**src/rtl/elevator_controller.sv**
```systemverilog
// SCAN car-motion controller: consumes latched floor requests, moves one floor per
// TRAVEL_CYCLES (+1 arrive cycle), holds the door DOOR_CYCLES and clears served requests.
module elevator_controller #(
   parameter int unsigned FLOORS        = 8,
   parameter int unsigned TRAVEL_CYCLES = 16,
   parameter int unsigned DOOR_CYCLES   = 32
) (
   input  logic                      clk,
   input  logic                      reset,
   input  logic [FLOORS-1:0]         req,
   input  logic                      req_flag,
   output logic [FLOORS-1:0]         clr,
   output logic [$clog2(FLOORS)-1:0] floor,
   output logic                      dir_up,
   output logic                      moving,
   output logic                      door_open
);

   localparam int unsigned FW   = $clog2(FLOORS);
   localparam int unsigned TMAX = (TRAVEL_CYCLES > DOOR_CYCLES) ? TRAVEL_CYCLES : DOOR_CYCLES;
   localparam int unsigned TW   = $clog2(TMAX + 1);

   typedef enum logic [1:0] {
      IDLE,
      MOVE,
      ARRIVE,
      DOOR
   } state_t;

   state_t            state_q, state_d;
   logic [FW-1:0]     floor_q, floor_d;
   logic              dir_up_q, dir_up_d;
   logic              moving_q, moving_d;
   logic              door_open_q, door_open_d;
   logic [FLOORS-1:0] clr_q, clr_d;
   logic [TW-1:0]     timer_q, timer_d;

   logic [FLOORS-1:0] above_mask, below_mask, here_onehot;
   logic              here, any_above, any_below, ahead, behind;

   always_comb begin
      above_mask  = '0;
      below_mask  = '0;
      here_onehot = '0;
      for (int unsigned i = 0; i < FLOORS; i++) begin
         if (i > 32'(floor_q)) above_mask[i] = 1'b1;
         if (i < 32'(floor_q)) below_mask[i] = 1'b1;
         if (i == 32'(floor_q)) here_onehot[i] = 1'b1;
      end
      here      = |(req & here_onehot);
      any_above = |(req & above_mask);
      any_below = |(req & below_mask);
      ahead     = dir_up_q ? any_above : any_below;
      behind    = dir_up_q ? any_below : any_above;
   end

   always_comb begin
      state_d     = state_q;
      floor_d     = floor_q;
      dir_up_d    = dir_up_q;
      moving_d    = 1'b0;
      door_open_d = 1'b0;
      clr_d       = '0;
      timer_d     = '0;

      unique case (state_q)
         IDLE, ARRIVE: begin
            // IDLE waits for the pending flag; ARRIVE decides on req alone.
            if ((state_q == ARRIVE) || (req_flag && (req != '0))) begin
               if (here) begin
                  state_d     = DOOR;
                  door_open_d = 1'b1;
                  clr_d       = here_onehot;
               end else if (ahead) begin
                  state_d  = MOVE;
                  moving_d = 1'b1;
               end else if (behind) begin
                  state_d  = MOVE;
                  moving_d = 1'b1;
                  dir_up_d = ~dir_up_q;
               end else begin
                  state_d = IDLE;
               end
            end
         end
         MOVE: begin
            if (timer_q == TW'(TRAVEL_CYCLES - 1)) begin
               state_d = ARRIVE;
               floor_d = dir_up_q ? floor_q + FW'(1) : floor_q - FW'(1);
            end else begin
               timer_d  = timer_q + TW'(1);
               moving_d = 1'b1;
            end
         end
         DOOR: begin
            if (timer_q == TW'(DOOR_CYCLES - 1)) begin
               state_d = IDLE;
            end else begin
               timer_d     = timer_q + TW'(1);
               door_open_d = 1'b1;
               clr_d       = here_onehot;
            end
         end
         default: state_d = IDLE;
      endcase
   end

   always_ff @(posedge clk) begin
      if (reset) begin
         state_q     <= IDLE;
         floor_q     <= '0;
         dir_up_q    <= 1'b1;
         moving_q    <= 1'b0;
         door_open_q <= 1'b0;
         clr_q       <= '0;
         timer_q     <= '0;
      end else begin
         state_q     <= state_d;
         floor_q     <= floor_d;
         dir_up_q    <= dir_up_d;
         moving_q    <= moving_d;
         door_open_q <= door_open_d;
         clr_q       <= clr_d;
         timer_q     <= timer_d;
      end
   end

   assign clr       = clr_q;
   assign floor     = floor_q;
   assign dir_up    = dir_up_q;
   assign moving    = moving_q;
   assign door_open = door_open_q;

endmodule

```
**config.mk**
```make
export PLATFORM = asap7
export DESIGN_NAME = elevator_controller
export DESIGN_NICKNAME = d
export VERILOG_FILES = /design/src/rtl/elevator_controller.sv
export SDC_FILE = /design/constraint.sdc
export NUM_CORES = 1
export LEC_CHECK = 0
export BUFFER_PORTS_ARGS = -buffer_cell BUFx2_ASAP7_75t_R
export CAP_MARGIN = 15
export CORE_MARGIN = 2
export CORE_UTILIZATION = 35
export CORNER = TC
export DETAILED_ROUTE_END_ITERATION = 6
export SYNTH_ARGS = -nofsm -noshare
export SYNTH_HDL_FRONTEND = slang
export SYNTH_SLANG_ARGS = --single-unit
```
**constraint.sdc**
```tcl
# times in ps, capacitances in fF
create_clock -name clk -period 330 [get_ports clk]
set_input_delay 33 -clock clk [delete_from_list [all_inputs] [get_ports clk]]
set_output_delay 33 -clock clk [all_outputs]
set_load 10 [all_outputs]
```
==> impl_metrics.py, run 1 <==
metrics = {
    "floorplan": {
        "die_y_um": 11.3,
        "row_count": 26,
        "num_io_pins": 25,
        "dieArea_um2": 128,
        "core_area_um2": 50.8,
        "die_w_um": 11.3,
        "initial_core_util_pct": 36.7,
    },
    "route": {
        "wl_per_cell_um": 1.65,
        "wl_m2_um": 152,
        "first_iter_violations": 28,
        "dr_wl_m3_um": 177,
        "viasPerCell": 6.04,
        "m4_length_um": 26,
        "firstDrtPassIters": 2,
        "drc": 0,
        "ant_nets": 0,
        "num_vias": 1396,
        "wl_um": 381,
    },
    "placed_design": {
        "hpwl_um": 304,
        "place_congestion": 0.528,
        "pre_cts_slack_ps": 49.6,
        "io_buffers": 24,
    },
    "clock_tree": {
        "clk_pin_slew_ps": 37,
        "htree_levels": 1,
        "cts_sinks": 22,
        "cts_root_buffer": "BUFx2",
        "cts_tree": "built",
        "cts_post_setup_buffers_inserted": 0,
        "clockBufferDepth": 2,
        "cts_made_buffers": 3,
        "clk_latency_ps": 49,
    },
    "synth": {
        "synth-adder-area-share_pct": 0,
        "postSynthAreaPerCell_um2": 0.121,
        "synth_seq_cells": 22,
        "yosys.area_share.simple_pct": 23.4,
        "synth_compound_gate_area_share_pct": 29.1,
        "synth_nets": 165,
        "synth_area_um2": 18.6,
        "synthCells": 154,
        "yosysWarnings": 1,
        "synth_xor_area_share_pct": 3.45,
        "async_flop_share_pct": 0,
        "synth_cell_types": 31,
        "synth_comb_area_leader": "compound AO/OA/AOI/OAI gates",
        "ys_seq_area_share_pct": 34.5,
        "synth_ff_type": "DFFHQNx1",
    },
    "timing": {
        "slew_headroom_pct": 68.4,
        "worst_pin_slew_ps": 101,
        "fin_crit_sh_pct": 86.4,
        "setup_violations": 0,
        "hold_violations": 0,
        "skew_ps": 4.71,
        "finalCriticalPeriod_ps": 285,
        "postLayoutSetupSlackWorst_ps": 44.9,
        "slew_violations": 0,
        "fin_setup_tns_ps": 0,
        "timing.fmax_mhz": 3510,
        "rsz0062_at_grt": "no",
    },
    "global_routing": {
        "first_global_vias": 1300,
        "grt_util_all_layers_pct": 3.61,
        "grt_start_max_net_pins": 13,
        "grt_pass1_wl_um": 600,
        "globalRouteOverflowTotal": 0,
    },
    "power_and_ir_drop": {
        "p_sw_uw": 41.6,
        "power_frac_seq_pct": 55.6,
        "pwr-share-comb_pct": 18.6,
        "total_leakage_power_uw": 0.0200,
        "p_int_uw": 109,
        "vdd_drop_max_mv": 1.41,
        "swShare_pct": 27.6,
        "pwr-share-clk_pct": 25.7,
        "powerDensity_nw_per_um2": 6940,
    },
    "final_layout": {
        "drive_gt1_share_pct": 39.7,
        "num_antenna_cells": 0,
        "area_growth_pct": 16.8,
        "nNetsFinal": 191,
    },
    "worst_setup_path": {
        "cp_data_arrival_time_ps": 334,
        "worstPathMaxFanout": 12,
        "reg2reg_from": "floor[0]$_SDFFE_PP0P_",
        "end_kind": "register",
        "cp.required_ps": 379,
        "critical_path_class": "register to register",
        "start_kind": "register",
        "startpoint": "floor[0]$_SDFFE_PP0P_",
    },
    "run": {
        "max_cap_viol_count": 0,
    },
    "worst_hold_path": {
        "min_from": "reset",
        "hp-class": "primary input to register",
    },
    "outcome": {
        "status": "completed",
    },
}
worst paths after layout:
path | slack (ps) | endpoint | cells past startpoint
hold reg to reg | 65 | timer_q[3]$_SDFF_PP0_ | 2
setup reg to reg | 45 | moving$_SDFF_PP0_ | 6
hold / removal | 10 | door_open$_SDFF_PP0_ | 3
setup / recovery | 45 | moving$_SDFF_PP0_ | 6
final cells by class:
class                      count  area [um2]
fill                         276        29.0
inverter                      25        1.17
multi-input combinational    102        10.4
timing repair buffer          26        1.91
clock buffer                   4       0.335
tap                           52        1.52
sequential                    22        6.42
synth_stat cells, types with 5 or more instances:
cell type	count	area share (%)
OR3x1	5	2.3
AND3x1	13	6.1
AOI21x1	5	3.1
AND2x2	11	5.2
OA21x2	7	3.8
DFFHQNx1	22	34
AO21x1	22	10
OA211x2	7	4.4
INVx1	22	5.2
placed cells by master (no fill, tap or decap), types with 2 or more instances in the layout:
| master | Yosys | final |
|---|---|---|
| AOI21x1 | 5 | 5 |
| OR2x2 | 3 | 3 |
| INVx2 | 2 | 2 |
| BUFx2 | 1 | 28 |
| AO22x1 | 2 | 2 |
| OA21x2 | 7 | 7 |
| OA211x2 | 7 | 7 |
| AO221x1 | 3 | 3 |
| AO21x1 | 22 | 22 |
| OAI21x1 | 2 | 2 |
| NAND2x1 | 3 | 3 |
| AND4x1 | 2 | 2 |
| OR3x1 | 5 | 5 |
| NOR2x2 | 2 | 2 |
| XNOR2x2 | 2 | 2 |
| AND2x2 | 11 | 11 |
| XOR2x2 | 2 | 2 |
| AND3x1 | 13 | 13 |
| AOI22x1 | 2 | 2 |
| DFFHQNx1 | 22 | 22 |
| NOR2x1 | 3 | 3 |
| INVx1 | 22 | 22 |
cells by family (layout without fill, tap and decap cells):
kind of cell           after synthesis  after routing
AND/OR/NAND/NOR                     47             47
AO/OA/AOI/OAI                       51             51
flip-flops                          22             22
buffers and inverters               30             55
XOR/XNOR                             4              4
stage by stage:
step                area [um2]  cells  total power (uW)  hold WS [ps]  util (%)
floorplan                 18.6    154               109          27.7         -
global placement          21.3    226               116          52.7      42.0
detailed placement        21.3    226               115          53.2      42.0
CTS                       21.8    231               152          9.42      42.8
global route              21.8    231               156          8.63      42.8
finish                    21.8    231               151          9.62      42.8
timing repair:
item / 4_1_cts / 5_1_grt
gates resized for setup: 0 / 0
hold buffers: 1 / 0
endpoints found under the setup margin: 0 / 0
endpoints found under the hold margin: 2 / 0
registers in the layout (all words and copies together), names as in the netlist:
signal     count
clr            8
timer_q        6
floor          3
state_q        2
dir_up         1
door_open      1
moving         1
worst max-delay path, cell delays in order (launching register included):
cell,delay [ps]
DFFHQNx1,100
NOR2x1,42
AO21x1,28
AO22x1,25
AO221x1,34
OA21x2,25
OA211x2,31
metal layers:
layer  share of wire (%)  up-vias  GRT usage [%]
M1                     -      581              -
M2                    40      725           8.22
M3                    46       72           6.69
M4                   6.8       18           1.03
M5                   6.6        0           1.65
M6                     0        0              0
M7                     0        -              0
power by group through the flow:
| stage | combinational [uW] | sequential [uW] | clock [uW] |
|---|---|---|---|
| 2_1_floorplan | 22.1 | 86.8 | 0 |
| 3_3_place_gp | 27.9 | 87.6 | 0 |
| 3_5_place_dp | 27.9 | 87.5 | 0 |
| 4_1_cts | 28.2 | 84.0 | 39.8 |
| 5_1_grt | 29.4 | 84.1 | 42.1 |
| 6_report | 28.1 | 84.0 | 38.8 |
No activity file was read; power rests on OpenSTA's default activity.
==> inputs of run 2 (changes only) <==
--- a/config.mk
+++ b/config.mk
@@ -8,9 +8,10 @@
 export BUFFER_PORTS_ARGS = -buffer_cell BUFx2_ASAP7_75t_R
 export CAP_MARGIN = 15
 export CORE_MARGIN = 2
-export CORE_UTILIZATION = 35
+export CORE_UTILIZATION = 50
 export CORNER = TC
 export DETAILED_ROUTE_END_ITERATION = 6
+export PLACE_DENSITY = 0.74
 export SYNTH_ARGS = -nofsm -noshare
 export SYNTH_HDL_FRONTEND = slang
 export SYNTH_SLANG_ARGS = --single-unit
==> run 2 against run 1 <==
Combinational power barely moved. Register-to-register slack improved by 4 ps. First-iteration DRC count rose by 110%. Routed wire length fell by 5.8%. Global-route usage rose by 0.79 points. Flip-flop and latch count did not move. Clock-buffer cell count fell by 1. Via count rose by 1.0%. Sequential share of layout area rose by 0.48 points. Power fell by 4.4%. Non-clock buffer count did not move. Critical path type unchanged. Largest cell class unchanged. Largest power group unchanged. Highest routed layer unchanged.
==> impl_metrics.py, run 2 (same netlist as run 1, synthesis figures left out) <==
metrics = {
    "global_routing": {
        "grt_busiest_layer": "M2",
        "first_global_vias": 1305,
        "globalRouteOverflowTotal": 0,
        "use_m4_pct": 1.69,
        "grt_pass1_wl_um": 588,
        "use_m2_pct": 9.04,
        "grt_util_all_layers_pct": 4.40,
        "grtUsagem3_pct": 8.90,
        "grt_start_max_net_pins": 13,
    },
    "worst_hold_path": {
        "holdPathStages": 3,
        "hp-class": "primary input to register",
        "min_from": "reset",
        "min_to": "door_open$_SDFF_PP0_",
    },
    "timing": {
        "slew_violations": 0,
        "rsz0062_at_grt": "no",
        "fin_crit_sh_pct": 85.3,
        "worst_pin_slew_ps": 95.3,
        "skew_ps": 3.72,
        "fin_setup_tns_ps": 0,
        "finalCriticalPeriod_ps": 282,
        "postLayoutSetupSlackWorst_ps": 48.5,
        "slew_headroom_pct": 70.2,
        "setup_violations": 0,
        "hold_violations": 0,
        "timing.fmax_mhz": 3550,
    },
    "final_layout": {
        "mostFrequentLayoutCells": "BUFx2, INVx1, AO21x1, DFFHQNx1, AND3x1",
        "num_antenna_cells": 0,
        "layout_commonest_cell": "BUFx2",
        "largest_register_ffs": 8,
        "nNetsFinal": 191,
        "drive_gt1_share_pct": 39.3,
        "area_growth_pct": 15.0,
    },
    "route": {
        "wl_per_cell_um": 1.62,
        "drc": 0,
        "first_iter_violations": 60,
        "ant_nets": 0,
        "firstDrtPassIters": 2,
        "wl_um": 359,
        "viasPerCell": 6.35,
        "num_vias": 1410,
    },
    "floorplan": {
        "row_count": 22,
        "initial_core_util_pct": 51.8,
        "core_area_um2": 35.9,
        "num_io_pins": 25,
        "dieArea_um2": 102,
        "die_w_um": 10.1,
        "die_y_um": 10.1,
    },
    "clock_tree": {
        "cts_tree": "built",
        "cts_root_buffer": "BUFx2",
        "clk_pin_slew_ps": 36,
        "htree_levels": 1,
        "postCtsResizedCells": 0,
        "cts_made_buffers": 3,
        "cts_sinks": 22,
        "cts_post_setup_buffers_inserted": 0,
        "clockBufferDepth": 2,
        "clk_latency_ps": 47,
        "hold_buffers": 1,
    },
    "worst_setup_path": {
        "end_kind": "register",
        "slowest_stage": "DFFHQNx1",
        "rrSetupSlack_ps": 48,
        "crit_family": "compound AO/OA/AOI/OAI gates",
        "reg2reg_from": "floor[1]$_SDFFE_PP0P_",
        "critical_path_class": "register to register",
        "start_kind": "register",
        "reg2reg_depth": 6,
        "rr_endpoint": "moving$_SDFF_PP0_",
        "crit_buf_inv": 0,
        "worstPathMaxFanout": 12,
        "crit_chain": "NOR2x1 > AO21x1 > AO22x1 > AO221x1 > OA21x2 > OA211x2",
        "cp.required_ps": 377,
        "cp_data_arrival_time_ps": 328,
        "max_stage_delay_ps": 96,
    },
    "placed_design": {
        "io_buffers": 24,
        "pre_cts_slack_ps": 56.2,
        "place_congestion": 0.530,
        "hpwl_um": 289,
    },
    "run": {
        "max_cap_viol_count": 0,
    },
    "power_and_ir_drop": {
        "powerDensity_nw_per_um2": 6740,
        "total_leakage_power_uw": 0.0198,
        "vdd_drop_max_mv": 2.08,
    },
    "outcome": {
        "status": "completed",
    },
}
## run 2: cell count changes in the layout (fill, tap and decap cells not counted), sizes merged
cell  before  now
BUF       30   29
## run 2: cell type report
type	instances	area [um2]
clock buffer	3	0.219
fill	207	14.5
inverter	25	1.17
multi-input combinational	102	10.4
sequential	22	6.42
tap	44	1.28
timing repair buffer	26	1.91
## run 2: how the worst max path moves through the flow
| stage | slack, ps | start | cells past startpoint | to |
|---|---|---|---|---|
| 2_1_floorplan | 83 | floor[2]$_SDFFE_PP0P_ | 7 | state_q[1]$_SDFFE_PP0P_ |
| 3_3_place_gp | 60 | floor[1]$_SDFFE_PP0P_ | 6 | moving$_SDFF_PP0_ |
| 3_5_place_dp | 56 | floor[1]$_SDFFE_PP0P_ | 6 | moving$_SDFF_PP0_ |
| 4_1_cts | 50 | floor[1]$_SDFFE_PP0P_ | 6 | moving$_SDFF_PP0_ |
| 5_1_grt | 40 | floor[1]$_SDFFE_PP0P_ | 6 | moving$_SDFF_PP0_ |
| 6_report | 48 | floor[1]$_SDFFE_PP0P_ | 6 | moving$_SDFF_PP0_ |
## run 2: where the power goes
group / leakage (uW) / internal, uW / switching (uW) / total, uW
clock: 0.000205 / 9.54 / 22.7 / 32.2
sequential: 0.00484 / 81.4 / 2.63 / 84.0
combinational: 0.0148 / 13.0 / 15.0 / 28.1
total: 0.0198 / 104 / 40.3 / 144
## run 2: per-stage QoR
stage | total power, uW | hold slack [ps] | util (%) | std cells | area [um2]
after floorplan | 109 | 27.7 | - | 154 | 18.6
after global placement | 115 | 52.5 | 58.8 | 218 | 21.1
after detailed placement | 115 | 53.6 | 58.8 | 218 | 21.1
after CTS | 146 | 11.2 | 59.6 | 222 | 21.4
after global routing | 148 | 11.6 | 59.6 | 222 | 21.4
final | 144 | 11.6 | 59.6 | 222 | 21.4
## run 2: routing by layer
metal / share of wire [%] / wire, um
M2: 36 / 129
M5: 5.0 / 18
M3: 50 / 179
M6: 0 / 0
M4: 8.4 / 30
M7: 0 / 0
## run 2: worst reg2reg max path: stages, from the launching register on
cell,delay (ps)
DFFHQNx1,96
NOR2x1,41
AO21x1,29
AO22x1,25
AO221x1,34
OA21x2,26
OA211x2,30
==> inputs of run 3 (changes only) <==
--- a/config.mk
+++ b/config.mk
@@ -11,7 +11,9 @@
 export CORE_UTILIZATION = 50
 export CORNER = TC
 export DETAILED_ROUTE_END_ITERATION = 6
+export GPL_TIMING_DRIVEN = 0
 export PLACE_DENSITY = 0.74
+export SLEW_MARGIN = 20
 export SYNTH_ARGS = -nofsm -noshare
 export SYNTH_HDL_FRONTEND = slang
 export SYNTH_SLANG_ARGS = --single-unit
==> constraint.sdc (replaced) <==
# times in ps, capacitances in fF
create_clock -name clk -period 330 [get_ports clk]
set_input_delay 33 -clock clk [delete_from_list [all_inputs] [get_ports clk]]
set_output_delay 33 -clock clk [all_outputs]
set_load 5 [all_outputs]
==> run 3 against run 2 <==
Combinational power decreased by 3%. Clock-buffer cell count increased by 1. Critical endpoint is now floor[1]$_SDFFE_PP0P_. Hold slack got worse by 4.1 ps. Global-route usage increased by 0.11 points. Largest cell class unchanged. Die area unchanged.
==> impl_metrics.py, run 3 (same netlist as run 1, synthesis figures left out) <==
metrics = {
    "timing": {
        "fin_setup_tns_ps": 0,
        "setup_violations": 0,
        "timing.fmax_mhz": 3750,
        "slew_headroom_pct": 80.7,
        "worst_pin_slew_ps": 61.8,
        "skew_ps": 3.75,
        "hold_violations": 0,
        "fin_crit_sh_pct": 80.9,
        "slew_violations": 0,
        "rsz0062_at_grt": "no",
        "finalCriticalPeriod_ps": 267,
    },
    "clock_tree": {
        "cts_root_buffer": "BUFx2",
        "cts_tree": "built",
        "cts_post_setup_buffers_inserted": 0,
        "clk_latency_ps": 49,
        "cts_made_buffers": 3,
        "clk_pin_slew_ps": 38,
        "htree_levels": 1,
        "cts_sinks": 22,
        "clockBufferDepth": 2,
    },
    "final_layout": {
        "area_growth_pct": 18.5,
        "largest_register_ffs": 8,
        "drive_gt1_share_pct": 41.0,
        "nNetsFinal": 195,
        "fillerInstances": 218,
        "mostFrequentLayoutCells": "BUFx2, INVx1, AO21x1, DFFHQNx1, AND3x1",
        "ff_latch_area_um2": 6.42,
        "stdcell_area_um2": 22.1,
        "multiInputGateArea_um2": 10.4,
        "num_antenna_cells": 0,
        "layout_commonest_cell": "BUFx2",
    },
    "worst_setup_path": {
        "rrSetupSlack_ps": 63,
        "crit_buf_inv": 1,
        "start_kind": "register",
        "cp_data_arrival_time_ps": 305,
        "critical_path_class": "register to register",
        "max_stage_delay_ps": 75,
        "crit_family": "simple AND/OR/NAND/NOR gates",
        "cp.required_ps": 368,
        "slowest_stage": "DFFHQNx1",
        "startpoint": "timer_q[0]$_SDFF_PP0_",
        "reg2reg_from": "timer_q[0]$_SDFF_PP0_",
        "worstPathMaxFanout": 6,
        "end_kind": "register",
        "crit_chain": "OR4x1 > INVx1 > AND4x2 > AND3x1 > OA21x2",
    },
    "placed_design": {
        "place_congestion": 0.506,
        "io_buffers": 24,
        "place_area_um2": 21.7,
        "hpwl_um": 297,
    },
    "route": {
        "ant_nets": 0,
        "wl_per_cell_um": 1.62,
        "viasPerCell": 6.33,
        "first_iter_violations": 33,
        "drc": 0,
        "wl_um": 368,
        "num_vias": 1438,
        "firstDrtPassIters": 2,
    },
    "global_routing": {
        "first_global_vias": 1361,
        "grt_start_max_net_pins": 13,
        "globalRouteOverflowTotal": 0,
        "grt_util_all_layers_pct": 4.51,
        "grt_pass1_wl_um": 599,
    },
    "power_and_ir_drop": {
        "powerDensity_nw_per_um2": 6800,
        "vdd_drop_max_mv": 2.21,
        "power_uw": 150,
        "total_leakage_power_uw": 0.0214,
    },
    "floorplan": {
        "row_count": 22,
        "dieArea_um2": 102,
        "die_y_um": 10.1,
        "die_w_um": 10.1,
        "num_io_pins": 25,
        "initial_core_util_pct": 51.8,
        "core_area_um2": 35.9,
    },
    "worst_hold_path": {
        "hp-class": "primary input to register",
        "min_from": "reset",
    },
    "run": {
        "max_cap_viol_count": 0,
    },
    "outcome": {
        "status": "completed",
    },
}
==> run 3: layout make-up <==
class                   instances  area share, %
inverters                      25           5.29
flip-flops and latches         22           29.1
repair buffers                 25           8.26
clock buffers                   4           1.52
multi-input cells             102           47.2
plain buffers                   5           2.84
well taps                      44           5.82
==> run 3: routing by layer <==
| layer | vias up | track usage, % | part of all wire (%) | wire [um] |
|---|---|---|---|---|
| M1 | 589 | - | - | - |
| M2 | 744 | 8.89 | 35 | 128 |
| M3 | 84 | 9.14 | 49 | 181 |
| M4 | 21 | 1.65 | 9.0 | 33 |
| M5 | 0 | 2.28 | 6.8 | 25 |
| M6 | 0 | 0 | 0 | 0 |
| M7 | - | 0 | 0 | 0 |
==> run 3: path summary, 6_finish.rpt <==
path | depth (start not counted) | to
min | 3 | door_open$_SDFF_PP0_
max reg2reg | 5 | floor[1]$_SDFFE_PP0P_
max | 5 | floor[1]$_SDFFE_PP0P_
min reg2reg | 2 | timer_q[3]$_SDFF_PP0_
==> run 3: per-stage QoR <==
step / worst slack (ps) / util, % / cells / hold slack, ps
after CTS: 65.5 / 61.4 / 227 / 7.24
final: 63.0 / 61.4 / 227 / 7.52
after global placement: 72.3 / 60.3 / 222 / 52.1
after floorplan: 83.9 / - / 154 / 27.7
after detailed placement: 67.9 / 60.3 / 222 / 52.3
after global routing: 54.2 / 61.4 / 227 / 6.05
==> run 3: tightest hold or removal path, delay by kind of cell <==
| family | cells | cell delay (ps) |
|---|---|---|
| AO/OA/AOI/OAI | 1 | 9 |
| buffers and inverters | 2 | 34 |
==> run 3: report_power, final <==
| group | total [uW] | switching (uW) | internal [uW] |
|---|---|---|---|
| logic | 27.2 | 13.8 | 13.4 |
| registers | 83.4 | 2.03 | 81.3 |
| clock network | 39.4 | 24.5 | 14.9 |
| total | 150 | 40.3 | 110 |
==> run 3: timing repair <==
action,CTS,global route
endpoints found under the hold margin,2,0
resized for setup,0,0
hold buffers,1,0
